===== src/rtl/audio_pkg.sv =====
// Shared audio capture definitions: FSM state encodings, default I2S slot
// width and frame sizing helper.
package audio_pkg;

  localparam int unsigned I2S_SLOT_BITS = 32'd32;

  typedef enum logic [1:0] {
    CAP_SYNC  = 2'd0,
    CAP_LEFT  = 2'd1,
    CAP_RIGHT = 2'd2
  } cap_state_e;

  typedef enum logic {
    EMIT_IDLE = 1'b0,
    EMIT_BUSY = 1'b1
  } emit_state_e;

  function automatic int unsigned BYTES_PER_FRAME(input int unsigned sample_bits);
    return (32'd2 * sample_bits) / 32'd8;
  endfunction

endpackage


===== src/rtl/i2s_sync_edge.sv =====
// Brings bclk/lrck/sdata into the clk_i domain and produces registered bclk
// edge pulses; lrck/sdata outputs are aligned with the pulses.
module i2s_sync_edge (
  input  logic clk_i,
  input  logic reset_i,
  input  logic bclk_i,
  input  logic lrck_i,
  input  logic sdata_i,
  output logic bclk_rise_o,
  output logic bclk_fall_o,
  output logic lrck_o,
  output logic sdata_o
);

  logic [1:0] bclk_sync_q;
  logic [1:0] lrck_sync_q;
  logic [1:0] sdata_sync_q;
  logic       bclk_prev_q;
  logic       rise_q;
  logic       fall_q;
  logic       lrck_q;
  logic       sdata_q;

  // Synchronizer chains, bclk history stage and edge pulse registers.
  always_ff @(posedge clk_i) begin
    if (reset_i) begin
      bclk_sync_q  <= 2'b00;
      lrck_sync_q  <= 2'b00;
      sdata_sync_q <= 2'b00;
      bclk_prev_q  <= 1'b0;
      rise_q       <= 1'b0;
      fall_q       <= 1'b0;
      lrck_q       <= 1'b0;
      sdata_q      <= 1'b0;
    end else begin
      bclk_sync_q  <= {bclk_sync_q[0], bclk_i};
      lrck_sync_q  <= {lrck_sync_q[0], lrck_i};
      sdata_sync_q <= {sdata_sync_q[0], sdata_i};
      bclk_prev_q  <= bclk_sync_q[1];
      rise_q       <= bclk_sync_q[1] & ~bclk_prev_q;
      fall_q       <= ~bclk_sync_q[1] & bclk_prev_q;
      lrck_q       <= lrck_sync_q[1];
      sdata_q      <= sdata_sync_q[1];
    end
  end

  assign bclk_rise_o = rise_q;
  assign bclk_fall_o = fall_q;
  assign lrck_o      = lrck_q;
  assign sdata_o     = sdata_q;

endmodule


===== src/rtl/i2s_capture.sv =====
// Slave-mode I2S receiver: oversamples the serial stream, deserializes L/R
// words and writes each stereo frame as bytes into the output FIFO.
module i2s_capture
  import audio_pkg::*;
#(
  parameter int unsigned SAMPLE_BITS = 32'd24,
  parameter int unsigned SLOT_BITS   = I2S_SLOT_BITS,
  parameter int unsigned DROP_CNT_W  = 32'd16
) (
  input  logic                  clk_i,
  input  logic                  reset_i,
  input  logic                  enable_i,
  input  logic                  i2s_bclk_i,
  input  logic                  i2s_lrck_i,
  input  logic                  i2s_sdata_i,
  output logic                  wr_out_fifo_clk_o,
  output logic                  wr_out_fifo_en_o,
  output logic [7:0]            wr_out_fifo_data_o,
  input  logic                  wr_out_fifo_full_i,
  input  logic                  wr_out_fifo_afull_i,
  output logic                  overflow_o,
  output logic [DROP_CNT_W-1:0] dropped_frames_o,
  output logic                  locked_o
);

  localparam int unsigned NBYTES   = BYTES_PER_FRAME(SAMPLE_BITS);
  localparam int unsigned BUF_W    = 32'd2 * SAMPLE_BITS;
  localparam int unsigned CNT_W    = $clog2(SLOT_BITS + 32'd1);
  localparam int unsigned IDX_W    = $clog2(NBYTES);
  localparam int unsigned SH_IDX_W = $clog2(SAMPLE_BITS);

  logic rise_s;
  logic lrck_s;
  logic sdata_s;
  logic bclk_fall_unused_s;

  cap_state_e               cap_state_q;
  logic [CNT_W-1:0]         bit_cnt_q;
  logic [SAMPLE_BITS-1:0]   shift_q;
  logic [SAMPLE_BITS-1:0]   shift_d;
  logic [SH_IDX_W-1:0]      sh_idx_s;
  logic                     lrck_prev_q;
  logic [SAMPLE_BITS-1:0]   left_q;
  logic [SAMPLE_BITS-1:0]   right_q;
  logic                     frame_done_q;
  logic                     locked_q;

  emit_state_e              emit_state_q;
  logic [BUF_W-1:0]         emit_buf_q;
  logic [IDX_W-1:0]         idx_q;
  logic                     wr_en_q;
  logic [7:0]               wr_data_q;
  logic                     overflow_q;
  logic [DROP_CNT_W-1:0]    drop_cnt_q;

  i2s_sync_edge u_sync (
    .clk_i       (clk_i),
    .reset_i     (reset_i),
    .bclk_i      (i2s_bclk_i),
    .lrck_i      (i2s_lrck_i),
    .sdata_i     (i2s_sdata_i),
    .bclk_rise_o (rise_s),
    .bclk_fall_o (bclk_fall_unused_s),
    .lrck_o      (lrck_s),
    .sdata_o     (sdata_s)
  );

  // Places the current serial bit MSB-first; bits past the sample width are ignored.
  always_comb begin
    shift_d  = shift_q;
    sh_idx_s = SH_IDX_W'(SAMPLE_BITS - 32'd1 - 32'(bit_cnt_q));
    if (bit_cnt_q < CNT_W'(SAMPLE_BITS)) begin
      shift_d[sh_idx_s] = sdata_s;
    end else begin
      shift_d = shift_q;
    end
  end

  // Capture FSM: frame alignment, slot bit counting and word latching.
  // The rise carrying an lrck change still holds the closing slot's last bit.
  always_ff @(posedge clk_i) begin
    if (reset_i) begin
      cap_state_q  <= CAP_SYNC;
      bit_cnt_q    <= '0;
      shift_q      <= '0;
      lrck_prev_q  <= 1'b0;
      left_q       <= '0;
      right_q      <= '0;
      frame_done_q <= 1'b0;
      locked_q     <= 1'b0;
    end else begin
      frame_done_q <= 1'b0;
      if (rise_s) begin
        lrck_prev_q <= lrck_s;
      end
      if (!enable_i) begin
        cap_state_q <= CAP_SYNC;
        locked_q    <= 1'b0;
      end else if (rise_s) begin
        case (cap_state_q)
          CAP_SYNC: begin
            if (lrck_prev_q && !lrck_s) begin
              cap_state_q <= CAP_LEFT;
              bit_cnt_q   <= '0;
              shift_q     <= '0;
              locked_q    <= 1'b1;
            end
          end
          CAP_LEFT, CAP_RIGHT: begin
            if (lrck_s != lrck_prev_q) begin
              bit_cnt_q <= '0;
              shift_q   <= '0;
              if (cap_state_q == CAP_LEFT) begin
                left_q      <= shift_d;
                cap_state_q <= CAP_RIGHT;
              end else begin
                right_q      <= shift_d;
                frame_done_q <= 1'b1;
                cap_state_q  <= CAP_LEFT;
              end
            end else if (bit_cnt_q == CNT_W'(SLOT_BITS)) begin
              cap_state_q <= CAP_SYNC;
              locked_q    <= 1'b0;
            end else begin
              bit_cnt_q <= bit_cnt_q + CNT_W'(1);
              shift_q   <= shift_d;
            end
          end
          default: begin
            cap_state_q <= CAP_SYNC;
            locked_q    <= 1'b0;
          end
        endcase
      end
    end
  end

  // Emit FSM: accepts or drops whole frames and streams accepted bytes to the FIFO.
  always_ff @(posedge clk_i) begin
    if (reset_i) begin
      emit_state_q <= EMIT_IDLE;
      emit_buf_q   <= '0;
      idx_q        <= '0;
      wr_en_q      <= 1'b0;
      wr_data_q    <= 8'h00;
      overflow_q   <= 1'b0;
      drop_cnt_q   <= '0;
    end else begin
      wr_en_q <= 1'b0;
      case (emit_state_q)
        EMIT_IDLE: begin
          if (frame_done_q && !wr_out_fifo_afull_i) begin
            emit_buf_q   <= {left_q, right_q};
            idx_q        <= '0;
            emit_state_q <= EMIT_BUSY;
          end
        end
        EMIT_BUSY: begin
          if (!wr_out_fifo_full_i) begin
            wr_en_q    <= 1'b1;
            wr_data_q  <= emit_buf_q[BUF_W-1 -: 8];
            emit_buf_q <= {emit_buf_q[BUF_W-9:0], 8'h00};
            idx_q      <= idx_q + IDX_W'(1);
            if (idx_q == IDX_W'(NBYTES - 32'd1)) begin
              emit_state_q <= EMIT_IDLE;
            end
          end
        end
        default: emit_state_q <= EMIT_IDLE;
      endcase
      // A frame finishing while busy (including on the last byte) or while afull is lost whole.
      if (frame_done_q && ((emit_state_q != EMIT_IDLE) || wr_out_fifo_afull_i)) begin
        overflow_q <= 1'b1;
        if (drop_cnt_q != {DROP_CNT_W{1'b1}}) begin
          drop_cnt_q <= drop_cnt_q + DROP_CNT_W'(1);
        end
      end
    end
  end

  assign wr_out_fifo_clk_o  = clk_i;
  assign wr_out_fifo_en_o   = wr_en_q;
  assign wr_out_fifo_data_o = wr_data_q;
  assign overflow_o         = overflow_q;
  assign dropped_frames_o   = drop_cnt_q;
  assign locked_o           = locked_q;

endmodule


===== config.mk =====
export PLATFORM = ihp-sg13g2
export DESIGN_NAME = i2s_capture
export DESIGN_NICKNAME = d
export VERILOG_FILES = /design/src/rtl/audio_pkg.sv /design/src/rtl/i2s_sync_edge.sv /design/src/rtl/i2s_capture.sv
export SDC_FILE = /design/constraint.sdc
export NUM_CORES = 1
export LEC_CHECK = 0
export ABC_CLOCK_PERIOD_IN_PS = 2910
export BUFFER_PORTS_ARGS = -buffer_cell sg13g2_buf_2
export CORE_MARGIN = 20
export CORE_UTILIZATION = 50
export DETAILED_ROUTE_END_ITERATION = 6
export HOLD_SLACK_MARGIN = 0.06
export PLACE_DENSITY_LB_ADDON = 0.15
export SLEW_MARGIN = 20
export SYNTH_ARGS = -nofsm -noshare
export SYNTH_HDL_FRONTEND = slang
export SYNTH_HIERARCHICAL = 1
export SYNTH_SLANG_ARGS = --single-unit

===== constraint.sdc =====
create_clock -name clk_i -period 2.91 [get_ports clk_i]
set_input_delay 0 -clock clk_i [delete_from_list [all_inputs] [get_ports clk_i]]
set_output_delay 0 -clock clk_i [all_outputs]
set_load 0.02 [all_outputs]

===== ihp-sg13g2_excerpts/config.mk =====
# From ihp-sg13g2/config.mk (excerpt)
# The design's config.mk overrides what is set with ?=.
export DONT_USE_CELLS += \
sg13g2_lgcp_1 \
sg13g2_sighold \
sg13g2_slgcp_1 \
sg13g2_dfrbp_2
export MIN_ROUTING_LAYER    ?= Metal2
export MAX_ROUTING_LAYER    ?= Metal5

===== ihp-sg13g2_excerpts/tech.lef =====
# From ihp-sg13g2/lef/sg13g2_tech.lef (excerpt)
LAYER Metal1
  TYPE ROUTING ;
  DIRECTION HORIZONTAL ;
  PITCH 0.42 ;
  WIDTH 0.16 ;
END Metal1
LAYER Metal2
  TYPE ROUTING ;
  DIRECTION VERTICAL ;
  PITCH 0.48 ;
  WIDTH 0.20 ;
END Metal2
LAYER Metal3
  TYPE ROUTING ;
  DIRECTION HORIZONTAL ;
  PITCH 0.42 ;
  WIDTH 0.20 ;
END Metal3
LAYER Metal4
  TYPE ROUTING ;
  DIRECTION VERTICAL ;
  PITCH 0.48 ;
  WIDTH 0.20 ;
END Metal4
LAYER Metal5
  TYPE ROUTING ;
  DIRECTION HORIZONTAL ;
  PITCH 0.42 ;
  WIDTH 0.20 ;
END Metal5
# From ihp-sg13g2/lef/sg13g2_stdcell.lef (excerpt)
SITE CoreSite
  CLASS CORE ;
  SIZE 0.48 BY 3.78 ;
END CoreSite

===== ihp-sg13g2_excerpts/setRC.tcl =====
# From ihp-sg13g2/setRC.tcl (excerpt)
# Resistance in kohm and capacitance in pF, per um of wire. Final timing uses extracted values instead.
set_layer_rc -layer Metal2 -resistance 2.53519E-03 -capacitance 1.69121E-04
set_layer_rc -layer Metal3 -resistance 1.54329E-03 -capacitance 1.82832E-04
set_layer_rc -layer Metal4 -resistance 6.31424E-04 -capacitance 1.66454E-04
set_layer_rc -layer Metal5 -resistance 6.84051E-04 -capacitance 8.57431E-05
set_wire_rc -signal -resistance 2.07259E-03 -capacitance 1.73072E-04
set_wire_rc -clock -resistance 2.48603E-03 -capacitance 1.44812E-04

===== ihp-sg13g2_excerpts/cells.lib =====
/* Parts of the Liberty data used for synthesis and timing (excerpt, values as in the source). It
   holds, for a selection of cell families, the type with the most instances after synthesis (run
   1). Everything else is left out. */
/* ihp-sg13g2/lib/sg13g2_stdcell_typ_1p20V_25C.lib */
library (sg13g2_stdcell_typ_1p20V_25C) {
  delay_model : table_lookup;
  capacitive_load_unit (1,pf);
  leakage_power_unit : "1pW";
  time_unit : "1ns";
  voltage_unit : "1V";
  nom_temperature : 25;
  nom_voltage : 1.2;
  operating_conditions (sg13g2_stdcell_typ_1p20V_25C) {
    process : 1;
    temperature : 25;
    voltage : 1.2;
  }
  cell (sg13g2_buf_1) {
    area : 7.2576;
    cell_leakage_power : 110.317;
    pin (X) {
      direction : "output";
      function : "A";
    }
    pin (A) {
      direction : "input";
      capacitance : 0.00226339;
    }
  }
  cell (sg13g2_dfrbpq_1) {
    area : 48.9888;
    cell_leakage_power : 510.516;
    pin (Q) {
      direction : "output";
      function : "IQ";
    }
    pin (CLK) {
      direction : "input";
      capacitance : 0.00276968;
    }
    pin (D) {
      direction : "input";
      capacitance : 0.00141962;
    }
    pin (RESET_B) {
      direction : "input";
      capacitance : 0.00508666;
    }
    ff (IQ,IQN) {
      clear : "RESET_B'";
      clocked_on : "CLK";
      next_state : "D";
    }
  }
  cell (sg13g2_nand2_1) {
    area : 7.2576;
    cell_leakage_power : 81.2456;
    pin (Y) {
      direction : "output";
      function : "!(A*B)";
    }
    pin (A) {
      direction : "input";
      capacitance : 0.00288593;
    }
    pin (B) {
      direction : "input";
      capacitance : 0.00297812;
    }
  }
  cell (sg13g2_nor2_1) {
    area : 7.2576;
    cell_leakage_power : 82.9235;
    pin (Y) {
      direction : "output";
      function : "!(A+B)";
    }
    pin (A) {
      direction : "input";
      capacitance : 0.00304068;
    }
    pin (B) {
      direction : "input";
      capacitance : 0.00291906;
    }
  }
  cell (sg13g2_o21ai_1) {
    area : 9.072;
    cell_leakage_power : 126.64;
    pin (Y) {
      direction : "output";
      function : "!((A1+A2)*B1)";
    }
    pin (A1) {
      direction : "input";
      capacitance : 0.00337155;
    }
    pin (A2) {
      direction : "input";
      capacitance : 0.0033406;
    }
    pin (B1) {
      direction : "input";
      capacitance : 0.00320963;
    }
  }
}

# The excerpt's cells in the synthesized netlist (run 1)
[synth_cells_by_type]
columns = ["cell", "count", "total_area_um2"]
rows = [
  ["dfrbpq_1", 172, 8426.1],
  ["nor2_1", 165, 1197.5],
  ["o21ai_1", 91, 825.6],
  ["nand2_1", 58, 420.9],
  ["buf_1", 45, 326.6],
  ["types not in the excerpt (32)", 388, 4173.1],
  ["all cells", 919, 15369.7],
]

==> results of run 1 <==
-- placed cells by master, fill, tap and decap left out, types with 3 or more instances in the layout --
cell / n
inv_1: 53
nand2_1: 58
buf_2: 36
dfrbpq_1: 171
nor2_1: 165
dlygate4sd3_1: 10
o21ai_1: 91
nand3_1: 24
mux2_1: 24
a21o_1: 3
and2_1: 11
nor3_1: 50
a21oi_1: 40
a221oi_1: 41
nor2b_1: 61
nand4_1: 13
buf_8: 33
xnor2_1: 6
nand2b_1: 6
buf_1: 84
tiehi: 171
buf_16: 16
nand2_2: 4
nor3_2: 3
nor4_1: 4
-- state kept, by name, summed over array words and instances, names as in the netlist --
| register | cells |
|---|---|
| dropped_frames_o | 16 |
| wr_out_fifo_data_o | 8 |
| u_sync/bclk_prev_q | 1 |
| right_q | 24 |
| u_sync/lrck_sync_q | 2 |
| shift_q | 24 |
| u_sync/sdata_o | 1 |
| overflow_o | 1 |
| u_sync/bclk_sync_q | 2 |
| u_sync/bclk_rise_o | 1 |
| emit_state_q | 1 |
| lrck_prev_q | 1 |
| locked_o | 1 |
| frame_done_q | 1 |
| u_sync/sdata_sync_q | 2 |
| bit_cnt_q | 6 |
| left_q | 24 |
| wr_out_fifo_en_o | 1 |
| emit_buf_q | 48 |
| u_sync/lrck_o | 1 |
| idx_q | 3 |
| cap_state_q | 2 |
-- worst paths after layout --
check / to / cells after the start / startpoint
worst min-delay path: locked_o / 4 / enable_i
worst min register to register: u_sync/sdata_o / 1 / u_sync/sdata_sync_q[1]
worst max register to register: shift_q[2] / 8 / lrck_prev_q
worst max-delay path: wr_out_fifo_clk_o / 4 / clk_i
-- routing by layer --
layer / wire (um) / vias up / track usage (%) / part of all wire (%)
Metal5: 18 / - / 0 / 0.074
Metal4: 335 / 2 / 0 / 1.4
Metal3: 11200 / 65 / 12.4 / 46
Metal2: 12800 / 2770 / 18.1 / 53
Metal1: - / 3612 / - / -
-- power by group through the flow --
stage / Sequential, mW / Clock [mW] / Combinational (mW)
finish: 3.19 / 2.43 / 0.0748
CTS: 3.19 / 2.47 / 0.0717
detailed placement: 3.22 / 0.0168 / 0.0637
floorplan: 3.22 / 0.0141 / 0.0542
global placement: 3.22 / 0.0168 / 0.0634
global route: 3.19 / 2.58 / 0.0865
-- critical path, delay by kind of cell --
kind / cells / cell delay (ns)
buffers and inverters: 4 / 0.44
-- stage by stage --
step | hold slack [ns] | instances | power [mW] | util (%)
floorplan | 0.0888 | 1086 | 3.28 | -
global placement | 0.0761 | 1125 | 3.30 | 56.0
detailed placement | 0.0761 | 1125 | 3.30 | 56.0
CTS | 0.181 | 1196 | 5.73 | 61.8
global route | 0.186 | 1196 | 5.85 | 61.8
finish | 0.206 | 1196 | 5.70 | 61.8
-- final cells by class --
class | count | area, um2 | share of cell area [%]
flip-flops and latches | 171 | 8380 | 45.6
multi-input cells | 621 | 5850 | 31.8
clock buffers | 51 | 1520 | 8.29
tie cells | 171 | 1240 | 6.76
repair buffers | 128 | 1080 | 5.89
inverters | 43 | 240 | 1.30
clock inverters | 11 | 59.9 | 0.326
==> flow_metrics.py, run 1 <==
metrics = {
    "routing": {
        "wl_per_cell_um": 20.3,
        "wirelength_um": 24300,
        "viasPerCell": 5.39,
        "drc_errors": 0,
        "first_iter_violations": 290,
        "antenna_left": 0,
        "vias": 6449,
        "drt_first_pass_iters": 4,
    },
    "sta": {
        "clock-skew-final_ns": 0.00725,
        "drv_fanout": 1,
        "hold_viol_final": 0,
        "setup_slack_ns": 1.01,
        "rsz0062_at_grt": "false",
        "slew_headroom_pct": 81.5,
        "slew_viol_final": 0,
        "setup_viol": 0,
        "worstMarginPinSlew_ns": 0.465,
        "tns_ns": 0,
    },
    "setup_path": {
        "crit_required_ns": 2.91,
        "path_max_fanout": 16,
        "cpPeakStageDelay_ns": 0.16,
        "worstSetupStartpointType": "clock port",
        "cp_cell_sequence": "buf_8 -> buf_16 -> buf_8 -> buf_2",
        "crit_top_cell": "buf_8",
        "crit_arrival_ns": 1.90,
        "crit_path_top_delay_cell": "buf_8",
        "endpoint_kind": "primary output",
        "rrSetupSlack_ns": 1.18,
        "critPathKind": "clock port to primary output",
    },
    "die": {
        "start_util_pct": 51.5,
        "ios": 36,
        "dieArea_um2": 46200,
        "core_area_um2": 29700,
        "die_x_um": 215,
        "tapCellCount": 0,
        "rows": 45,
        "die_h_um": 215,
    },
    "global_route": {
        "grtUsageTotal_pct": 7.47,
        "grt_overflow_total": 0,
        "grt_start_max_net_pins": 17,
        "first_global_vias": 6918,
        "antenna_found_initial": 0,
        "grt_pass1_wl_um": 41100,
    },
    "yosys": {
        "ys_warn_count": 4,
        "netlist_instances": 917,
        "syn_area_um2": 15300,
        "syn_avg_cell_area_um2": 16.7,
    },
    "power_and_ir_drop": {
        "internal_power_mw": 4.86,
        "pwr-share-clk_pct": 42.7,
        "power_leakage_nw": 807,
        "power_frac_comb_pct": 1.3,
        "powerDensity_nw_per_um2": 310,
        "ir_drop_v": 0.00387,
        "power_switching_uw": 835,
        "swShare_pct": 14.7,
        "seqPwrFrac_pct": 56.0,
    },
    "placement": {
        "place_area_um2": 16600,
        "post-place-ws_ns": 1.17,
        "gp_congestion": 0.467,
        "io_buffers": 35,
        "dp_hpwl_um": 18200,
    },
    "cts": {
        "cts-buffers-inserted": 49,
        "ctsResizeCount": 0,
        "cts_hold_buf": 10,
        "cts_tree": "built",
        "post-cts-setup-buffers": 0,
        "cts_root_buffer": "buf_8",
        "htreeDepth": 5,
        "clock_path_buffers": 3,
        "path_clk_slew_ns": 0.03,
        "clock_latency_ns": 0.37,
    },
    "outcome": {
        "status": "finished, violations left",
        "failed_checks": "max-fanout violations",
    },
    "hold_path": {
        "hp-class": "input pin to flop",
    },
    "layout": {
        "drive_gt1_share_pct": 8.19,
        "antenna_cells": 0,
        "area_growth_pct": 20.0,
        "final_area_um2": 18400,
        "final_nets": 1194,
        "fillers": 1538,
    },
    "run": {
        "timing.max_cap.violations": 0,
    },
}
Power figures use the tool's default switching activity.
==> run 2, diff against run 1 <==
--- a/config.mk
+++ b/config.mk
@@ -5,7 +5,8 @@
 export SDC_FILE = /design/constraint.sdc
 export NUM_CORES = 1
 export LEC_CHECK = 0
-export ABC_CLOCK_PERIOD_IN_PS = 2910
+export ABC_AREA = 1
+export ABC_CLOCK_PERIOD_IN_PS = 1900
 export BUFFER_PORTS_ARGS = -buffer_cell sg13g2_buf_2
 export CORE_MARGIN = 20
 export CORE_UTILIZATION = 50
==> constraint.sdc (replaced) <==
create_clock -name clk_i -period 1.9 [get_ports clk_i]
set_input_delay 0 -clock clk_i [delete_from_list [all_inputs] [get_ports clk_i]]
set_output_delay 0 -clock clk_i [all_outputs]
set_load 0.02 [all_outputs]
==> run 2 against run 1 <==
- the flow still finishes with violations (max-fanout violations)
- largest power group unchanged
- total power up 53%
- largest cell class unchanged
- sequential share of layout area up 0.96 points
- critical path depth up 7
- clock skew down 0.0018 ns
- critical path type is now flop to flop
- register-to-register slack worse by 1.0 ns
- count of clock-buffer cells in the layout unchanged
- die area down 4.2%
==> flow_metrics.py, run 2 <==
metrics = {
    "layout": {
        "drive_gt1_share_pct": 8.55,
        "fillers": 1505,
        "final_cell_mix": "dfrbpq_1 (171), tiehi (171), a21oi_1 (165)",
        "final_nets": 1191,
        "final_core_util_pct": 63.7,
        "largest_register_ffs": 48,
        "layout.cells.non_filler": 1193,
        "area_growth_pct": 23.9,
        "final-seq-area_um2": 8380,
        "top_register": "emit_buf_q",
        "multi_input_area_um2": 5250,
        "final_area_um2": 18000,
        "antenna_cells": 0,
    },
    "sta": {
        "fin_crit_ns": 1.72,
        "drv_fanout": 1,
        "setup_viol": 0,
        "setup_slack_ns": 0.180,
        "maxClockFrequency_mhz": 581,
        "period_share_pct": 90.5,
        "clock-skew-final_ns": 0.00544,
        "slew_headroom_pct": 83.9,
        "worstMarginPinSlew_ns": 0.403,
        "slew_viol_final": 0,
        "whs_ns": 0.158,
        "tns_ns": 0,
        "hold_viol_final": 0,
    },
    "routing": {
        "viasPerCell": 5.46,
        "drt_first_pass_iters": 5,
        "drc_errors": 0,
        "wirelength_um": 24300,
        "routed-wl-metal3_um": 10600,
        "wl_per_cell_um": 20.4,
        "wl_metal2_um": 13100,
        "antenna_left": 0,
        "wl_metal4_um": 578,
        "first_iter_violations": 280,
        "vias": 6518,
    },
    "power_and_ir_drop": {
        "ir_drop_v": 0.00621,
        "power_switching_mw": 1.28,
        "internal_power_mw": 7.45,
        "power_leakage_nw": 723,
        "power_frac_comb_pct": 1.3,
        "powerDensity_nw_per_um2": 485,
        "seqPwrFrac_pct": 56.0,
        "swShare_pct": 14.7,
        "pwr-share-clk_pct": 42.7,
        "power.total_mw": 8.73,
    },
    "die": {
        "die_h_um": 210,
        "tapCellCount": 0,
        "ios": 36,
        "rows": 44,
        "dieArea_um2": 44300,
        "start_util_pct": 51.4,
        "core_area_um2": 28300,
        "die_x_um": 210,
    },
    "cts": {
        "clock_path_buffers": 3,
        "path_clk_slew_ns": 0.03,
        "cts_tree": "built",
        "htreeDepth": 5,
        "clock_latency_ns": 0.37,
        "cts-buffers-inserted": 49,
        "ctsResizeCount": 0,
        "cts_root_buffer": "buf_8",
    },
    "setup_path": {
        "r2r_start": "dropped_frames_o[0]",
        "crit_arrival_ns": 1.96,
        "r2r-end": "dropped_frames_o[7]",
        "rrSetupSlack_ns": 0.18,
        "endpoint_kind": "flop",
        "critPathKind": "flop to flop",
        "path_max_fanout": 8,
        "reg2reg_depth": 11,
        "worstSetupStartpointType": "flop",
        "crit_required_ns": 2.14,
    },
    "outcome": {
        "status": "finished, violations left",
        "failed_checks": "max-fanout violations",
    },
    "placement": {
        "io_buffers": 35,
        "place_area_um2": 16300,
        "dp_hpwl_um": 17800,
        "gp_congestion": 0.474,
        "post-place-ws_ns": 0.173,
        "dp.cells": 1122,
    },
    "yosys": {
        "syn_area_um2": 14500,
        "netlist_instances": 885,
        "syn_avg_cell_area_um2": 16.4,
        "ys_warn_count": 4,
    },
    "hold_path": {
        "hold_end": "u_sync/bclk_sync_q[0]",
        "hp-class": "input pin to flop",
        "worstHoldStart": "i2s_bclk_i",
        "worstHoldPathCells": 3,
    },
    "global_route": {
        "antenna_found_initial": 0,
        "first_global_vias": 6741,
        "grt_start_max_net_pins": 17,
        "grtUsageTotal_pct": 7.51,
        "grt_pass1_wl_um": 40200,
        "grt_overflow_total": 0,
    },
    "run": {
        "timing.max_cap.violations": 0,
    },
}
[run 2: how the worst max path moves through the flow]
stage | endpoint | startpoint | cells after the start | slack [ns]
6_report | dropped_frames_o[7] | dropped_frames_o[0] | 11 | 0.18
2_1_floorplan | dropped_frames_o[8] | dropped_frames_o[1] | 12 | 0.32
5_1_grt | dropped_frames_o[13] | dropped_frames_o[0] | 11 | -0.03
4_1_cts | dropped_frames_o[7] | dropped_frames_o[0] | 11 | 0.14
3_5_place_dp | dropped_frames_o[13] | dropped_frames_o[0] | 11 | 0.17
3_3_place_gp | dropped_frames_o[10] | dropped_frames_o[1] | 11 | 0.30
[run 2: metal layers]
metal / up-vias / part of all wire, % / GRT usage, %
Metal1: 3556 / - / -
Metal3: 116 / 44 / 11.8
Metal4: 0 / 2.4 / 0
Metal5: - / 0 / 0
Metal2: 2846 / 54 / 19.0
[run 2: repair_timing]
item | in CTS | in global routing
endpoints found under the setup margin | 0 | 11
setup buffers | 0 | 2
endpoints found under the hold margin | 34 | 0
hold buffers | 8 | 0
[run 2: power by group through the flow]
stage | Clock [mW] | Combinational (mW) | Sequential, mW
after global placement | 0.0258 | 0.103 | 4.93
after CTS | 3.78 | 0.112 | 4.88
after detailed placement | 0.0258 | 0.103 | 4.93
after floorplan | 0.0216 | 0.0784 | 4.93
final | 3.72 | 0.118 | 4.89
after global routing | 3.95 | 0.136 | 4.88
[run 2: final cells by class]
class                   instances  share of cell area [%]
clock buffers                  51                    8.46
clock inverters                11                   0.333
inverters                      71                    2.15
multi-input cells             580                    29.2
flip-flops and latches        171                    46.6
tie cells                     171                    6.90
repair buffers                138                    6.44
[run 2: worst max-delay path: stages (launching register included)]
cell and delay, ns:
dfrbpq_1 0.21, nand2_2 0.08, nor3_2 0.12, nand4_1 0.16, nor3_2 0.13, nand4_1 0.20, nor3_2 0.14, nand3_1 0.14
buf_1 0.18, nand2_1 0.08, nand2_1 0.06, a21oi_1 0.08
==> run 3, diff against run 2 <==
--- a/config.mk
+++ b/config.mk
@@ -6,7 +6,7 @@
 export NUM_CORES = 1
 export LEC_CHECK = 0
 export ABC_AREA = 1
-export ABC_CLOCK_PERIOD_IN_PS = 1900
+export ABC_CLOCK_PERIOD_IN_PS = 1640
 export BUFFER_PORTS_ARGS = -buffer_cell sg13g2_buf_2
 export CORE_MARGIN = 20
 export CORE_UTILIZATION = 50
==> constraint.sdc (replaced) <==
create_clock -name clk_i -period 1.64 [get_ports clk_i]
set_input_delay 0 -clock clk_i [delete_from_list [all_inputs] [get_ports clk_i]]
set_output_delay 0 -clock clk_i [all_outputs]
set_load 0.02 [all_outputs]
==> run 3 against run 2 <==
- the run still ends with max-fanout violations unresolved
- critical endpoint is now dropped_frames_o[1]
- register-to-register slack got worse by 0.15 ns
- cell count increased by 2.1%
- worst hold slack got worse by 0.00073 ns
- clock skew increased by 0.0019 ns
- non-clock buffer count increased by 25
- largest power group unchanged
- clock power increased by 16%
- fmax increased by 6.5%
- worst setup slack got worse by 0.15 ns
- flip-flop and latch count unchanged
- sequential share of layout area decreased by 0.77 points
- global-route usage increased by 0.089 points
==> flow_metrics.py, run 3 (synthesis gave the netlist of run 2 again) <==
metrics = {
    "cts": {
        "htreeDepth": 5,
        "cts_root_buffer": "buf_8",
        "path_clk_slew_ns": 0.03,
        "clock_path_buffers": 3,
        "cts_tree": "built",
        "clock_latency_ns": 0.37,
        "cts-buffers-inserted": 49,
    },
    "outcome": {
        "status": "finished, violations left",
        "failed_checks": "max-fanout violations",
    },
    "sta": {
        "setup_viol": 0,
        "drv_fanout": 1,
        "period_share_pct": 98.5,
        "hold_viol_final": 0,
        "slew_viol_final": 0,
        "rsz0062_at_grt": "true",
        "maxClockFrequency_mhz": 619,
        "worstMarginPinSlew_ns": 0.397,
        "setup_slack_ns": 0.0252,
        "slew_headroom_pct": 84.1,
        "fin_crit_ns": 1.61,
        "clock-skew-final_ns": 0.00732,
    },
    "routing": {
        "wl_metal4_um": 483,
        "first_iter_violations": 294,
        "viasPerCell": 5.40,
        "vias": 6572,
        "drt_first_pass_iters": 5,
        "antenna_left": 0,
        "wl_metal2_um": 13700,
        "drc_errors": 0,
        "wl_per_cell_um": 20.4,
        "routed-wl-metal3_um": 10700,
        "highest_layer": "Metal5",
        "wirelength_um": 24900,
    },
    "power_and_ir_drop": {
        "powerDensity_nw_per_um2": 553,
        "internal_power_mw": 8.63,
        "power_leakage_nw": 721,
        "power.total_mw": 10.1,
        "seqPwrFrac_pct": 56.0,
        "power_frac_comb_pct": 1.4,
        "power_switching_mw": 1.49,
        "ir_drop_v": 0.00758,
        "pwr-share-clk_pct": 42.7,
        "swShare_pct": 14.7,
    },
    "layout": {
        "final_core_util_pct": 64.8,
        "top_register": "emit_buf_q",
        "area_growth_pct": 26.0,
        "final_area_um2": 18300,
        "final_cell_mix": "tiehi (171), dfrbpq_1 (169), a21oi_1 (161)",
        "antenna_cells": 0,
        "final_nets": 1216,
        "drive_gt1_share_pct": 10.8,
        "largest_register_ffs": 48,
        "layout_commonest_cell": "tiehi",
    },
    "hold_path": {
        "worstHoldPathCells": 3,
        "worstHoldStart": "i2s_lrck_i",
        "hp-class": "input pin to flop",
    },
    "die": {
        "rows": 44,
        "core_area_um2": 28300,
        "start_util_pct": 51.4,
        "tapCellCount": 0,
        "die_h_um": 210,
        "dieArea_um2": 44300,
        "die_x_um": 210,
        "ios": 36,
    },
    "setup_path": {
        "r2r_start": "dropped_frames_o[0]",
        "crit_required_ns": 1.89,
        "reg2reg_depth": 12,
        "critPathKind": "flop to flop",
        "crit_arrival_ns": 1.86,
        "path_max_fanout": 7,
        "worstSetupStartpointType": "flop",
        "endpoint_kind": "flop",
        "cp-startpoint": "dropped_frames_o[0]",
    },
    "global_route": {
        "grt_start_max_net_pins": 17,
        "grt_pass1_wl_um": 40800,
        "antenna_found_initial": 0,
        "grt_overflow_total": 0,
        "grtUsageTotal_pct": 7.60,
        "first_global_vias": 6764,
    },
    "placement": {
        "post-place-ws_ns": 0.0206,
        "place_area_um2": 16400,
        "dp_hpwl_um": 17900,
        "gp_congestion": 0.473,
        "io_buffers": 35,
    },
    "run": {
        "timing.max_cap.violations": 0,
    },
}
[run 3: cell count changes in the layout (fill, tap and decap cells not counted), sizes merged]
cell,delta
buf,+25
[run 3: power by group through the flow]
stage	logic, mW	clock network [mW]	registers [mW]
2_1_floorplan	0.0908	0.0250	5.71
3_3_place_gp	0.120	0.0298	5.71
3_5_place_dp	0.121	0.0298	5.71
4_1_cts	0.131	4.38	5.66
5_1_grt	0.161	4.57	5.66
6_report	0.140	4.32	5.66
[run 3: metrics by stage]
step | instances | hold slack [ns] | setup TNS (ns)
3_3_place_gp | 1134 | 0.0761 | 0
4_1_cts | 1205 | 0.134 | 0
6_report | 1218 | 0.157 | 0
5_1_grt | 1218 | 0.130 | -1.28
2_1_floorplan | 1054 | 0.0889 | 0
3_5_place_dp | 1136 | 0.0761 | 0
[run 3: metal layers]
| metal | up-vias | GRT usage (%) |
|---|---|---|
| Metal5 | - | 0 |
| Metal4 | 2 | 0 |
| Metal3 | 107 | 11.9 |
| Metal2 | 2860 | 19.4 |
| Metal1 | 3603 | - |
[run 3: cell type report]
cell class | instances | area [um2]
sequential | 171 | 8380
clock inverter | 11 | 59.9
multi-input combinational | 580 | 5300
timing repair buffer | 163 | 1410
tie | 171 | 1240
fill | 1417 | 9960
inverter | 71 | 390
clock buffer | 51 | 1520
[run 3: worst paths after layout]
path	endpoint	slack (ns)
max	dropped_frames_o[1]	0.03
max reg2reg	dropped_frames_o[1]	0.03
min	u_sync/lrck_sync_q[0]	0.16
min reg2reg	u_sync/bclk_rise_o	0.24
[run 3: worst max-delay path: stages, from the launching register on]
cell	delay [ns]
dfrbpq_2	0.19
nand2_2	0.07
nor3_2	0.12
nand4_1	0.16
nor3_2	0.13
nand4_1	0.16
nor3_2	0.15
nand3_1	0.15
buf_4	0.13
buf_1	0.08
nand2_2	0.05
nand2_2	0.04
a21oi_1	0.06
[run 3: what timing repair did]
action	CTS	global route
endpoints found under the hold margin	29	0
gates resized for setup	1	21
endpoints found under the setup margin	2	18
setup buffers	0	13
pin swaps	0	7
hold buffers	8	0
